### config.mk
export PLATFORM = ihp-sg13g2
export DESIGN_NAME = dmem_arbiter
export DESIGN_NICKNAME = d
export VERILOG_FILES = /design/src/rtl/dmem_arbiter.sv
export SDC_FILE = /design/constraint.sdc
export NUM_CORES = 1
export LEC_CHECK = 0
export BUFFER_PORTS_ARGS = -buffer_cell sg13g2_buf_2
export CORE_ASPECT_RATIO = 0.6
export CORE_MARGIN = 25
export CORE_UTILIZATION = 35
export DETAILED_ROUTE_END_ITERATION = 7
export HOLD_SLACK_MARGIN = 0.08
export PLACE_DENSITY = 0.64
export SYNTH_ARGS = -nofsm -noshare
export SYNTH_HDL_FRONTEND = slang
export SYNTH_SLANG_ARGS = --single-unit
export TNS_END_PERCENT = 5
### constraint.sdc
create_clock -name clk -period 3.85 [get_ports clk]
set_input_delay 0.385 -clock clk [delete_from_list [all_inputs] [get_ports clk]]
set_output_delay 0.385 -clock clk [all_outputs]
set_load 0.01 [all_outputs]
### src/rtl/dmem_arbiter.sv
// Two-port arbiter and sequencer for the single-ported data memory.
// Each transaction runs IDLE -> ACCESS -> RESP; faulty addresses never reach memory.
module dmem_arbiter #(
    parameter int unsigned ADDR_W         = 32,
    parameter int unsigned DATA_W         = 32,
    parameter int unsigned MEM_WORDS      = 32,
    parameter int unsigned FIXED_PRIORITY = 0
) (
    input  logic              clk,
    input  logic              rst,
    input  logic              p0_req,
    input  logic              p0_we,
    input  logic [ADDR_W-1:0] p0_addr,
    input  logic [DATA_W-1:0] p0_wdata,
    output logic              p0_ack,
    output logic              p0_err,
    output logic [DATA_W-1:0] p0_rdata,
    input  logic              p1_req,
    input  logic              p1_we,
    input  logic [ADDR_W-1:0] p1_addr,
    input  logic [DATA_W-1:0] p1_wdata,
    output logic              p1_ack,
    output logic              p1_err,
    output logic [DATA_W-1:0] p1_rdata,
    output logic              mem_rd,
    output logic              mem_wr,
    output logic [ADDR_W-1:0] mem_addr,
    output logic [DATA_W-1:0] mem_wdata,
    input  logic [DATA_W-1:0] mem_rdata,
    output logic              busy
);

    localparam logic [ADDR_W:0] AddrLimit = (ADDR_W + 1)'(4 * MEM_WORDS);

    typedef enum logic [1:0] {StIdle, StAccess, StResp} state_e;

    state_e state_q;
    logic   last_grant_q;
    logic   grant_q;
    logic   we_q;
    logic   fault_q;

    logic              sel;
    logic              sel_we;
    logic [ADDR_W-1:0] sel_addr;
    logic [DATA_W-1:0] sel_wdata;
    logic              sel_fault;

    always_comb begin
        sel = p1_req;
        if (p0_req && p1_req) begin
            sel = (FIXED_PRIORITY != 0) ? 1'b0 : ~last_grant_q;
        end
        sel_we    = sel ? p1_we    : p0_we;
        sel_addr  = sel ? p1_addr  : p0_addr;
        sel_wdata = sel ? p1_wdata : p0_wdata;
        // Fault is decided at grant time; the latched request cannot change afterwards.
        sel_fault = (sel_addr[1:0] != 2'b00) || ({1'b0, sel_addr} >= AddrLimit);
    end

    assign busy = (state_q != StIdle);

    always_ff @(posedge clk or posedge rst) begin
        if (rst) begin
            state_q      <= StIdle;
            last_grant_q <= 1'b1;
            grant_q      <= 1'b0;
            we_q         <= 1'b0;
            fault_q      <= 1'b0;
            p0_ack       <= 1'b0;
            p0_err       <= 1'b0;
            p0_rdata     <= '0;
            p1_ack       <= 1'b0;
            p1_err       <= 1'b0;
            p1_rdata     <= '0;
            mem_rd       <= 1'b0;
            mem_wr       <= 1'b0;
            mem_addr     <= '0;
            mem_wdata    <= '0;
        end else begin
            case (state_q)
                StIdle: begin
                    if (p0_req || p1_req) begin
                        grant_q      <= sel;
                        last_grant_q <= sel;
                        we_q         <= sel_we;
                        fault_q      <= sel_fault;
                        // Memory strobes are registered so they are high exactly during ACCESS.
                        if (!sel_fault) begin
                            mem_addr  <= sel_addr;
                            mem_wdata <= sel_wdata;
                            mem_wr    <= sel_we;
                            mem_rd    <= ~sel_we;
                        end
                        state_q <= StAccess;
                    end
                end
                StAccess: begin
                    mem_rd <= 1'b0;
                    mem_wr <= 1'b0;
                    if (!fault_q && !we_q) begin
                        if (grant_q) begin
                            p1_rdata <= mem_rdata;
                        end else begin
                            p0_rdata <= mem_rdata;
                        end
                    end
                    p0_ack  <= ~grant_q;
                    p1_ack  <= grant_q;
                    p0_err  <= ~grant_q & fault_q;
                    p1_err  <= grant_q & fault_q;
                    state_q <= StResp;
                end
                StResp: begin
                    p0_ack  <= 1'b0;
                    p1_ack  <= 1'b0;
                    p0_err  <= 1'b0;
                    p1_err  <= 1'b0;
                    state_q <= StIdle;
                end
                default: begin
                    state_q <= StIdle;
                end
            endcase
        end
    end

endmodule

# ---- Word-level counts from Yosys, hierarchy flattened
# Index checks and enable logic that the tools add are counted.
dict set report totals {
  regBits 140
  word_cells 58
}
dict set report op_classes {
  order_cmp 1
  eq_ne 4
  n_mux 16
  n_bitwise 6
  reduce_logical 16
}
# operator count
set ops {}
lappend ops {{$mux 32} 2}
lappend ops {{$ge 32x8->1 const B} 1}
lappend ops {{$pmux 1 s2} 6}
lappend ops {{$reduce_and 3->1} 4}
lappend ops {{$reduce_bool 2->1} 4}
lappend ops {{$mux 1} 6}
lappend ops {{$ne 2x2->1 const B} 2}
lappend ops {{$not 1->1} 4}
lappend ops {{$pmux 2 s2} 1}
lappend ops {{$and 1x1->1} 2}
lappend ops {{$eq 2x1->1 const B} 1}
lappend ops {{$eq 2x2->1 const B} 1}
lappend ops {{$logic_and 1x1->1} 2}
lappend ops {{$logic_not 1->1} 2}
lappend ops {{$logic_not 2->1} 1}
lappend ops {{$logic_or 1x1->1} 2}
lappend ops {{$mux 2} 1}
lappend ops {{$reduce_and 2->1} 1}

# ---- Longest topological paths before layout
# Gate-level depths: netlist of the first run.
dict set report logic_depth {
  depth_word 8
  ltp_mapped 8
  mapped_depth_nobuf 5
}

# ---- Worst setup path before layout of the first run
# No wires, ideal clock.
dict set report synth_timing {
  path_kind {input-to-reg}
  startpoint {input p0_req}
  endpoint {register mem_wdata[10]}
  setup_time_ns 0.122
  arrival_time_ns 1.340
  t_required_ns 3.728
  setup_slack_ns 2.388
  stages 8
  cell_sequence {nor2b_2 > nor2_1 > buf_4 > mux2_1 > nor4_2 > buf_8 > buf_8 > mux2_1}
}
dict set report synth_via {
  elab_chain_cells 7
}
# element line_no
set synth_rtl {}
lappend synth_rtl {{start, declared} 11} ;# input logic p0_req,
lappend synth_rtl {{$logic_and 1x1->1} 51} ;# if (p0_req && p1_req) begin
lappend synth_rtl {{$mux 1} 51}
lappend synth_rtl {{$mux 32} 55} ;# sel_addr = sel ? p1_addr : p0_addr;
lappend synth_rtl {{$ge 32x8->1 / $reduce_bool 2->1 (equally long branches)} 58} ;# sel_fault = (sel_addr[1:0] != 2'b00) || ({1'b0, sel_addr} >= AddrLimit);
lappend synth_rtl {{$logic_or 1x1->1} 58}
lappend synth_rtl {{$not 1->1 (no source line)} --}
lappend synth_rtl {{$reduce_and 3->1 (no source line)} --}
lappend synth_rtl {{end signal, assigned} 91} ;# mem_wdata <= sel_wdata;
lappend synth_rtl {{end, declared} 28} ;# output logic [DATA_W-1:0] mem_wdata,
# Parallel ways exist; a longest one is shown, timed or not.
# A chain may end at the register's enable or synchronous reset.

# ---- Final worst setup path of the first run
dict set report layout_timing {
  startpoint {register last_grant_q}
  endpoint {register mem_wdata[8]}
}
dict set report layout_via {
  elab_chain_cells 7
}
# element line_no
set layout_rtl {}
lappend layout_rtl {{start, declared} 38} ;# logic last_grant_q;
lappend layout_rtl {{start signal, assigned} 85} ;# last_grant_q <= sel;
lappend layout_rtl {{$not 1->1 (*)} 52} ;# sel = (FIXED_PRIORITY != 0) ? 1'b0 : ~last_grant_q;
lappend layout_rtl {{$mux 1 (*)} 51}
lappend layout_rtl {{$mux 32} 55}
lappend layout_rtl {{$ge 32x8->1 / $reduce_bool 2->1 (equally long branches)} 58}
lappend layout_rtl {{$logic_or 1x1->1} 58}
lappend layout_rtl {{$not 1->1 (no source line)} --}
lappend layout_rtl {{$reduce_and 3->1 (no source line)} --}
# Every way passes the cells marked *; elsewhere a longest branch is shown, timed or not.

==> results of run 1 <==
-- stage by stage --
stage / total power, uW / instance area [um^2] / cells
after floorplan: 2310 / 10700 / 402
after global placement: 2450 / 13400 / 728
after detailed placement: 2460 / 13400 / 728
after CTS: 4240 / 15000 / 789
after global routing: 4350 / 15000 / 789
final: 4210 / 15000 / 789
-- layout make-up --
cell class	count	share of cell area (%)
clock inverters	12	0.435
repair buffers	347	20.4
clock buffers	49	10.0
multi-input cells	230	23.0
flip-flops and latches	140	45.7
inverters	11	0.399
-- worst max path at each step --
| stage | start | endpoint | slack [ps] |
|---|---|---|---|
| 6_report | last_grant_q | mem_wdata[8] | 1640 |
| 5_1_grt | last_grant_q | mem_wdata[8] | 1470 |
| 4_1_cts | last_grant_q | mem_wdata[3] | 1640 |
| 3_5_place_dp | p0_req | mem_wdata[3] | 1370 |
| 3_3_place_gp | p0_req | mem_wdata[3] | 1490 |
| 2_1_floorplan | rst | fault_q | 870 |
-- cells in the final DEF, fill, tap and decap left out, types with 2 or more instances in the layout --
| master | count |
|---|---|
| sg13g2_buf_2 | 300 |
| sg13g2_inv_1 | 23 |
| sg13g2_nor2_1 | 8 |
| sg13g2_nand2_1 | 6 |
| sg13g2_dfrbpq_1 | 140 |
| sg13g2_a21o_1 | 3 |
| sg13g2_buf_16 | 16 |
| sg13g2_a21oi_1 | 3 |
| sg13g2_mux2_1 | 145 |
| sg13g2_and2_1 | 6 |
| sg13g2_buf_8 | 33 |
| sg13g2_nand2b_1 | 2 |
| sg13g2_buf_1 | 47 |
| sg13g2_a22oi_1 | 7 |
| sg13g2_nor2b_1 | 29 |
| sg13g2_nor4_1 | 11 |
| sg13g2_or4_1 | 2 |
| sg13g2_nor3_1 | 3 |
-- per-layer routing --
layer | global-route usage (%) | share of wire, %
Metal2 | 17.5 | 56
Metal3 | 11.3 | 43
Metal5 | 0 | 0
Metal4 | 0.0602 | 0.73
-- state kept, by name, summed over array words and instances, names as in the netlist --
name,count
mem_addr,32
mem_wdata,32
p0_rdata,32
p1_rdata,32
state_q,2
fault_q,1
grant_q,1
last_grant_q,1
mem_rd,1
mem_wr,1
p0_ack,1
p0_err,1
p1_ack,1
p1_err,1
we_q,1
-- power groups by stage --
stage | Sequential, uW | Clock, uW | Combinational (uW)
global placement | 2120 | 0 | 334
detailed placement | 2120 | 0 | 340
global route | 2110 | 1870 | 368
floorplan | 2130 | 0 | 182
CTS | 2110 | 1790 | 341
finish | 2110 | 1760 | 336
-- kinds of logic (layout without fill, tap and decap cells) --
group | count (synthesis) | count (layout) | synth area share (%)
multiplexers | 145 | 145 | 24.7
AND/OR/NAND/NOR | 72 | 72 | 6.37
flip-flops | 140 | 140 | 64.4
buffers and inverters | 32 | 419 | 3.20
AO/OA/AOI/OAI | 13 | 13 | 1.33
==> flow_summary.toml, run 1 <==
[final_layout]
layout.core_utilization_pct = 50.5
multiInputGateArea_um2 = 3450
fillCellCount = 1637
post_route_cells_drive_above_1_share_pct = 44.5
register_area_um2 = 6860
num_antenna_cells = 0
flow.area_growth_from_synthesis_pct = 40.9
nNetsFinal = 945

[detailed_routing]
drc = 0
wire_per_inst_um = 35.4
dr.first_iter.drc_count = 165
detailroute.via_count = 4333
detail-route-antenna-nets = 0
routed_wirelength_mm = 28.0
metal4_length_um = 203
detail_route.wirelength.metal2_mm = 15.8
detailedRoute.firstPassIterationCount = 4
drt-vias-per-instance = 5.49
metal3_length_mm = 12.0

[power_and_ir_drop]
power.internal_uw = 3490
power_switching_share_pct = 17.1
power-per-cell-area_nw_per_um2 = 280
power.share.clock_pct = 41.9
power.share.combinational_pct = 8.0
cellLeakagePower_uw = 1.04
power.ir.vdd_worst_mv = 2.43
p_seq_share_pct = 50.1
sw_power_uw = 721

[clock_tree]
hold_buffers = 0
htree_levels = 5
number_of_setup_buffers_added_after_cts = 0
clockBufferDepth = 3
clock_tree_root = "sg13g2_buf_8"
insertion_delay_ps = 360
cts-buffers-inserted = 49
clk_pin_slew_worst_paths_ps = 30
sinks_on_clock_net = 140
cts.repair.resized = 0
cts_tree = "built"

[yosys]
yosysUniqueCellTypes = 23
ys.warnings.count = 1
synth-seq-area-share_pct = 64.4
yosysMostFrequentCell = "sg13g2_mux2_1"
synth_seq_cells = 140
synth_top_flop_cell = "sg13g2_dfrbpq_1"
post_synth_inst_count = 402
synth.area.top_cells = "sg13g2_dfrbpq_1, sg13g2_mux2_1, sg13g2_nor2b_1, sg13g2_nor4_1, sg13g2_buf_4"
synth_top_cell_by_area = "sg13g2_dfrbpq_1"
yosysTopAreaCellShare_pct = 64.4
syn_nets = 568
synth_area_um2 = 10700
synth_area_per_cell_um2 = 26.5
synth_common_cells = "sg13g2_mux2_1, sg13g2_dfrbpq_1, sg13g2_nor2b_1"

[die]
core_um2 = 29700
fp.dieArea_um2 = 50900
n_tap_cell = 0
vert_die_dim_um = 185
core.rowCount = 35
start_util_pct = 35.8
num_io_pins = 301
die_w_um = 275

[setup_path]
critical_path_required_ps = 4080
regToRegStartpoint = "last_grant_q"
cp_num_buf_inv = 2
number_of_cells_on_the_worst_reg_to_reg_path = 7
path_class = "flip-flop to flip-flop"
critical_path.max_stage_delay_ps = 430
worst-path-stages = 7
reg2reg_slack_ps = 1640
timing.critical_path.max_delay_family = "simple AND/OR/NAND/NOR gates"
critPathArrivalTime_ps = 2440
startpoint_type_of_the_worst_setup_path = "flip-flop"
crit_fanout = 8
timing.critical_path.to_type = "flip-flop"
worstReg2RegEnd = "mem_wdata[8]"
crit_slowest_cell = "sg13g2_nor4_2"
cp_cell_sequence = "nor2b_2 -> nor2_1 -> mux2_1 -> nor4_2 -> buf_1 -> buf_1 -> mux2_1"

[global_routing]
global_route_wire_length_before_repair_mm = 40.2
grt_max_degree = 17
via_count_of_the_first_global_routing_pass = 4999
antenna_found_initial = 0
groute.usage.overall_pct = 7.05
globalRouteOverflowTotal = 0

[timing]
slew_viol_final = 0
final.setup.tns_ps = 0
tightestPinTransition_ps = 482
final_min_period_over_clock_period_pct = 57.4
finalHoldWorstSlack_ps = 224
skew_ps = 9.12
setup_viol_count_final = 0
drv_fanout = 1
worst_slew_margin_rel_pct = 80.8
max_freq_ghz = 0.453
rsz0062_at_grt = "false"
fin_crit_ps = 2210
worst_setup_slack_after_layout_ps = 1640
count_of_final_hold_check_violations = 0

[hold_path]
hp-start = "mem_rdata[15]"
hold_path_depth = 2
min_delay_worst_endpoint = "p0_rdata[15]"
worst_hold_path_type = "input pin to flip-flop"

[run_status]
status = "finished with violations"
violations = "fanout limit"

[placement]
place_worst_setup_slack_ps = 1370
gp_congestion = 0.624
dp_hpwl_mm = 23.3
io_buffer_count = 300

[job]
drv.max_cap_violation_count = 0
Power figures use the tool's default switching activity.
==> run 2: changes to the inputs <==
--- a/config.mk
+++ b/config.mk
@@ -11,7 +11,7 @@
 export CORE_UTILIZATION = 35
 export DETAILED_ROUTE_END_ITERATION = 7
 export HOLD_SLACK_MARGIN = 0.08
-export PLACE_DENSITY = 0.64
+export PLACE_DENSITY = 0.66
 export SYNTH_ARGS = -nofsm -noshare
 export SYNTH_HDL_FRONTEND = slang
 export SYNTH_SLANG_ARGS = --single-unit
==> constraint.sdc (replaced) <==
create_clock -name clk -period 1.8 [get_ports clk]
set_input_delay 0.18 -clock clk [delete_from_list [all_inputs] [get_ports clk]]
set_output_delay 0.18 -clock clk [all_outputs]
set_load 0.01 [all_outputs]
==> run 2 against run 1 <==
Effect of this change:
- the flow still finishes with violations (fanout limit)
- critical path depth is the same
- register-to-register slack lost 1500 ps
- critical path type unchanged
- wire length grew 3.0%
- combinational power grew 140%
- non-clock buffer count grew 63
- clock-buffer cell count is the same
- sequential power grew 110%
- cell count grew 8.0%
- total power grew 120%
- first-iteration DRC count shrank 7.9%
- clock power grew 110%
==> flow_summary.toml, run 2 (same netlist as run 1, synthesis figures left out) <==
[clock_tree]
htree_levels = 5
clk_pin_slew_worst_paths_ps = 30
cts_tree = "built"
cts-buffers-inserted = 49
sinks_on_clock_net = 140
clock_tree_root = "sg13g2_buf_8"
clockBufferDepth = 3
insertion_delay_ps = 360

[detailed_routing]
metal3_length_mm = 12.0
detail_route.wirelength.metal2_mm = 16.5
detail-route-antenna-nets = 0
metal4_length_um = 261
dr.first_iter.drc_count = 152
routed_wirelength_mm = 28.8
drt-vias-per-instance = 5.39
drc = 0
detailedRoute.firstPassIterationCount = 4
wire_per_inst_um = 33.8
detailroute.via_count = 4595

[global_routing]
groute.usage.overall_pct = 7.28
via_count_of_the_first_global_routing_pass = 5280
antenna_found_initial = 0
grt_max_degree = 17
globalRouteOverflowTotal = 0
global_route_wire_length_before_repair_mm = 41.8

[timing]
tightestPinTransition_ps = 284
final_min_period_over_clock_period_pct = 90.2
fin_crit_ps = 1620
count_of_final_hold_check_violations = 0
rsz0062_at_grt = "false"
drv_fanout = 1
skew_ps = 6.14
worst_slew_margin_rel_pct = 88.7
max_freq_ghz = 0.616
setup_viol_count_final = 0
slew_viol_final = 0
finalHoldWorstSlack_ps = 104
final.setup.tns_ps = 0

[die]
core_um2 = 29700
start_util_pct = 35.8
num_io_pins = 301
vert_die_dim_um = 185
die_w_um = 275
core.rowCount = 35
fp.dieArea_um2 = 50900
n_tap_cell = 0

[setup_path]
critical_path.max_stage_delay_ps = 390
number_of_cells_on_the_worst_reg_to_reg_path = 7
crit_fanout = 8
timing.critical_path.max_delay_family = "buffers and inverters"
worst-path-stages = 7
critical_path_required_ps = 2040
cp_num_buf_inv = 3
regToRegStartpoint = "last_grant_q"
critPathCapture = "mem_wdata[15]"
startpoint = "last_grant_q"
reg2reg_slack_ps = 180
cp_cell_sequence = "nor2b_2 -> nor2_2 -> buf_4 -> buf_1 -> mux2_1 -> dlygate4sd3_1 -> mux2_1"
startpoint_type_of_the_worst_setup_path = "flip-flop"
critPathMostFrequentCell = "sg13g2_mux2_1"
timing.critical_path.to_type = "flip-flop"
crit_slowest_cell = "sg13g2_dlygate4sd3_1"
critPathArrivalTime_ps = 1870
path_class = "flip-flop to flip-flop"
worstReg2RegEnd = "mem_wdata[15]"

[final_layout]
stdcell_count = 852
post_route_cells_drive_above_1_share_pct = 42.3
fillCellCount = 1571
layout.cells.most_common = "sg13g2_buf_2"
num_antenna_cells = 0
flow.area_growth_from_synthesis_pct = 49.8
nNetsFinal = 1008
most-common-layout-cells = "sg13g2_buf_2, sg13g2_mux2_1, sg13g2_dfrbpq_1"

[job]
drv.max_cap_violation_count = 0

[power_and_ir_drop]
power.share.combinational_pct = 8.9
cellLeakagePower_uw = 1.00
power.ir.vdd_worst_mv = 5.45
power.share.clock_pct = 41.6
power_switching_share_pct = 17.2
power-per-cell-area_nw_per_um2 = 570
p_seq_share_pct = 49.5
sw_power_uw = 1560
power.internal_uw = 7530

[placement]
dp_hpwl_mm = 23.5
io_buffer_count = 300
post-place-cells = 741
gp_congestion = 0.624

[hold_path]
worst_hold_path_type = "input pin to flip-flop"

[run_status]
status = "finished with violations"
violations = "fanout limit"
==> run 2: how the worst min path moves through the flow <==
stage                                to  depth (start not counted)    startpoint
after floorplan            mem_addr[25]                          1  mem_addr[25]
after global placement     mem_addr[10]                          1  mem_addr[10]
after detailed placement   mem_addr[23]                          1  mem_addr[23]
after CTS                  mem_wdata[9]                          3   p1_wdata[9]
after global routing      mem_wdata[20]                          3  p1_wdata[20]
final                     mem_wdata[25]                          3  p1_wdata[25]
==> run 2: routing by layer <==
metal | vias to the layer above | share of wire, % | track usage [%]
Metal5 | - | 0 | 0
Metal4 | 0 | 0.91 | 0.0602
Metal3 | 32 | 42 | 11.4
Metal2 | 2137 | 57 | 18.5
Metal1 | 2426 | - | -
==> run 2: power by group through the flow <==
stage / Combinational (uW) / Clock [uW] / Sequential (uW)
CTS: 817 / 3830 / 4510
global placement: 722 / 0 / 4530
floorplan: 390 / 0 / 4530
finish: 812 / 3780 / 4500
global route: 885 / 3980 / 4520
detailed placement: 736 / 0 / 4540
==> run 2: area by class of cell <==
class	count	area [um^2]	area share (%)
Inverter	11	61.7	0.387
Clock inverter	12	65.3	0.409
Multi-Input combinational cell	230	3450	21.7
Sequential cell	140	6860	43.0
Timing Repair Buffer	410	4010	25.1
Clock buffer	49	1500	9.43
==> run 2: repair_timing <==
action | CTS | global route
setup buffers | 0 | 0
setup endpoints to repair | 0 | 5
hold buffers | 48 | 2
endpoints found under the hold margin | 73 | 1
resized for setup | 0 | 1
==> run 2: tightest hold or removal path, delay by kind of cell <==
kind	cells	cell delay (ps)
buffers and inverters	1	50
multiplexers	2	160
==> run 2: through the flow <==
| stage | worst slack (ps) | power [uW] | util (%) | area, um^2 |
|---|---|---|---|---|
| CTS | 107 | 9160 | 53.6 | 15900 |
| global route | 97.3 | 9390 | 53.7 | 16000 |
| detailed placement | 158 | 5270 | 45.6 | 13600 |
| floorplan | 191 | 4920 | - | 10700 |
| global placement | 251 | 5250 | 45.6 | 13600 |
| finish | 176 | 9100 | 53.7 | 16000 |
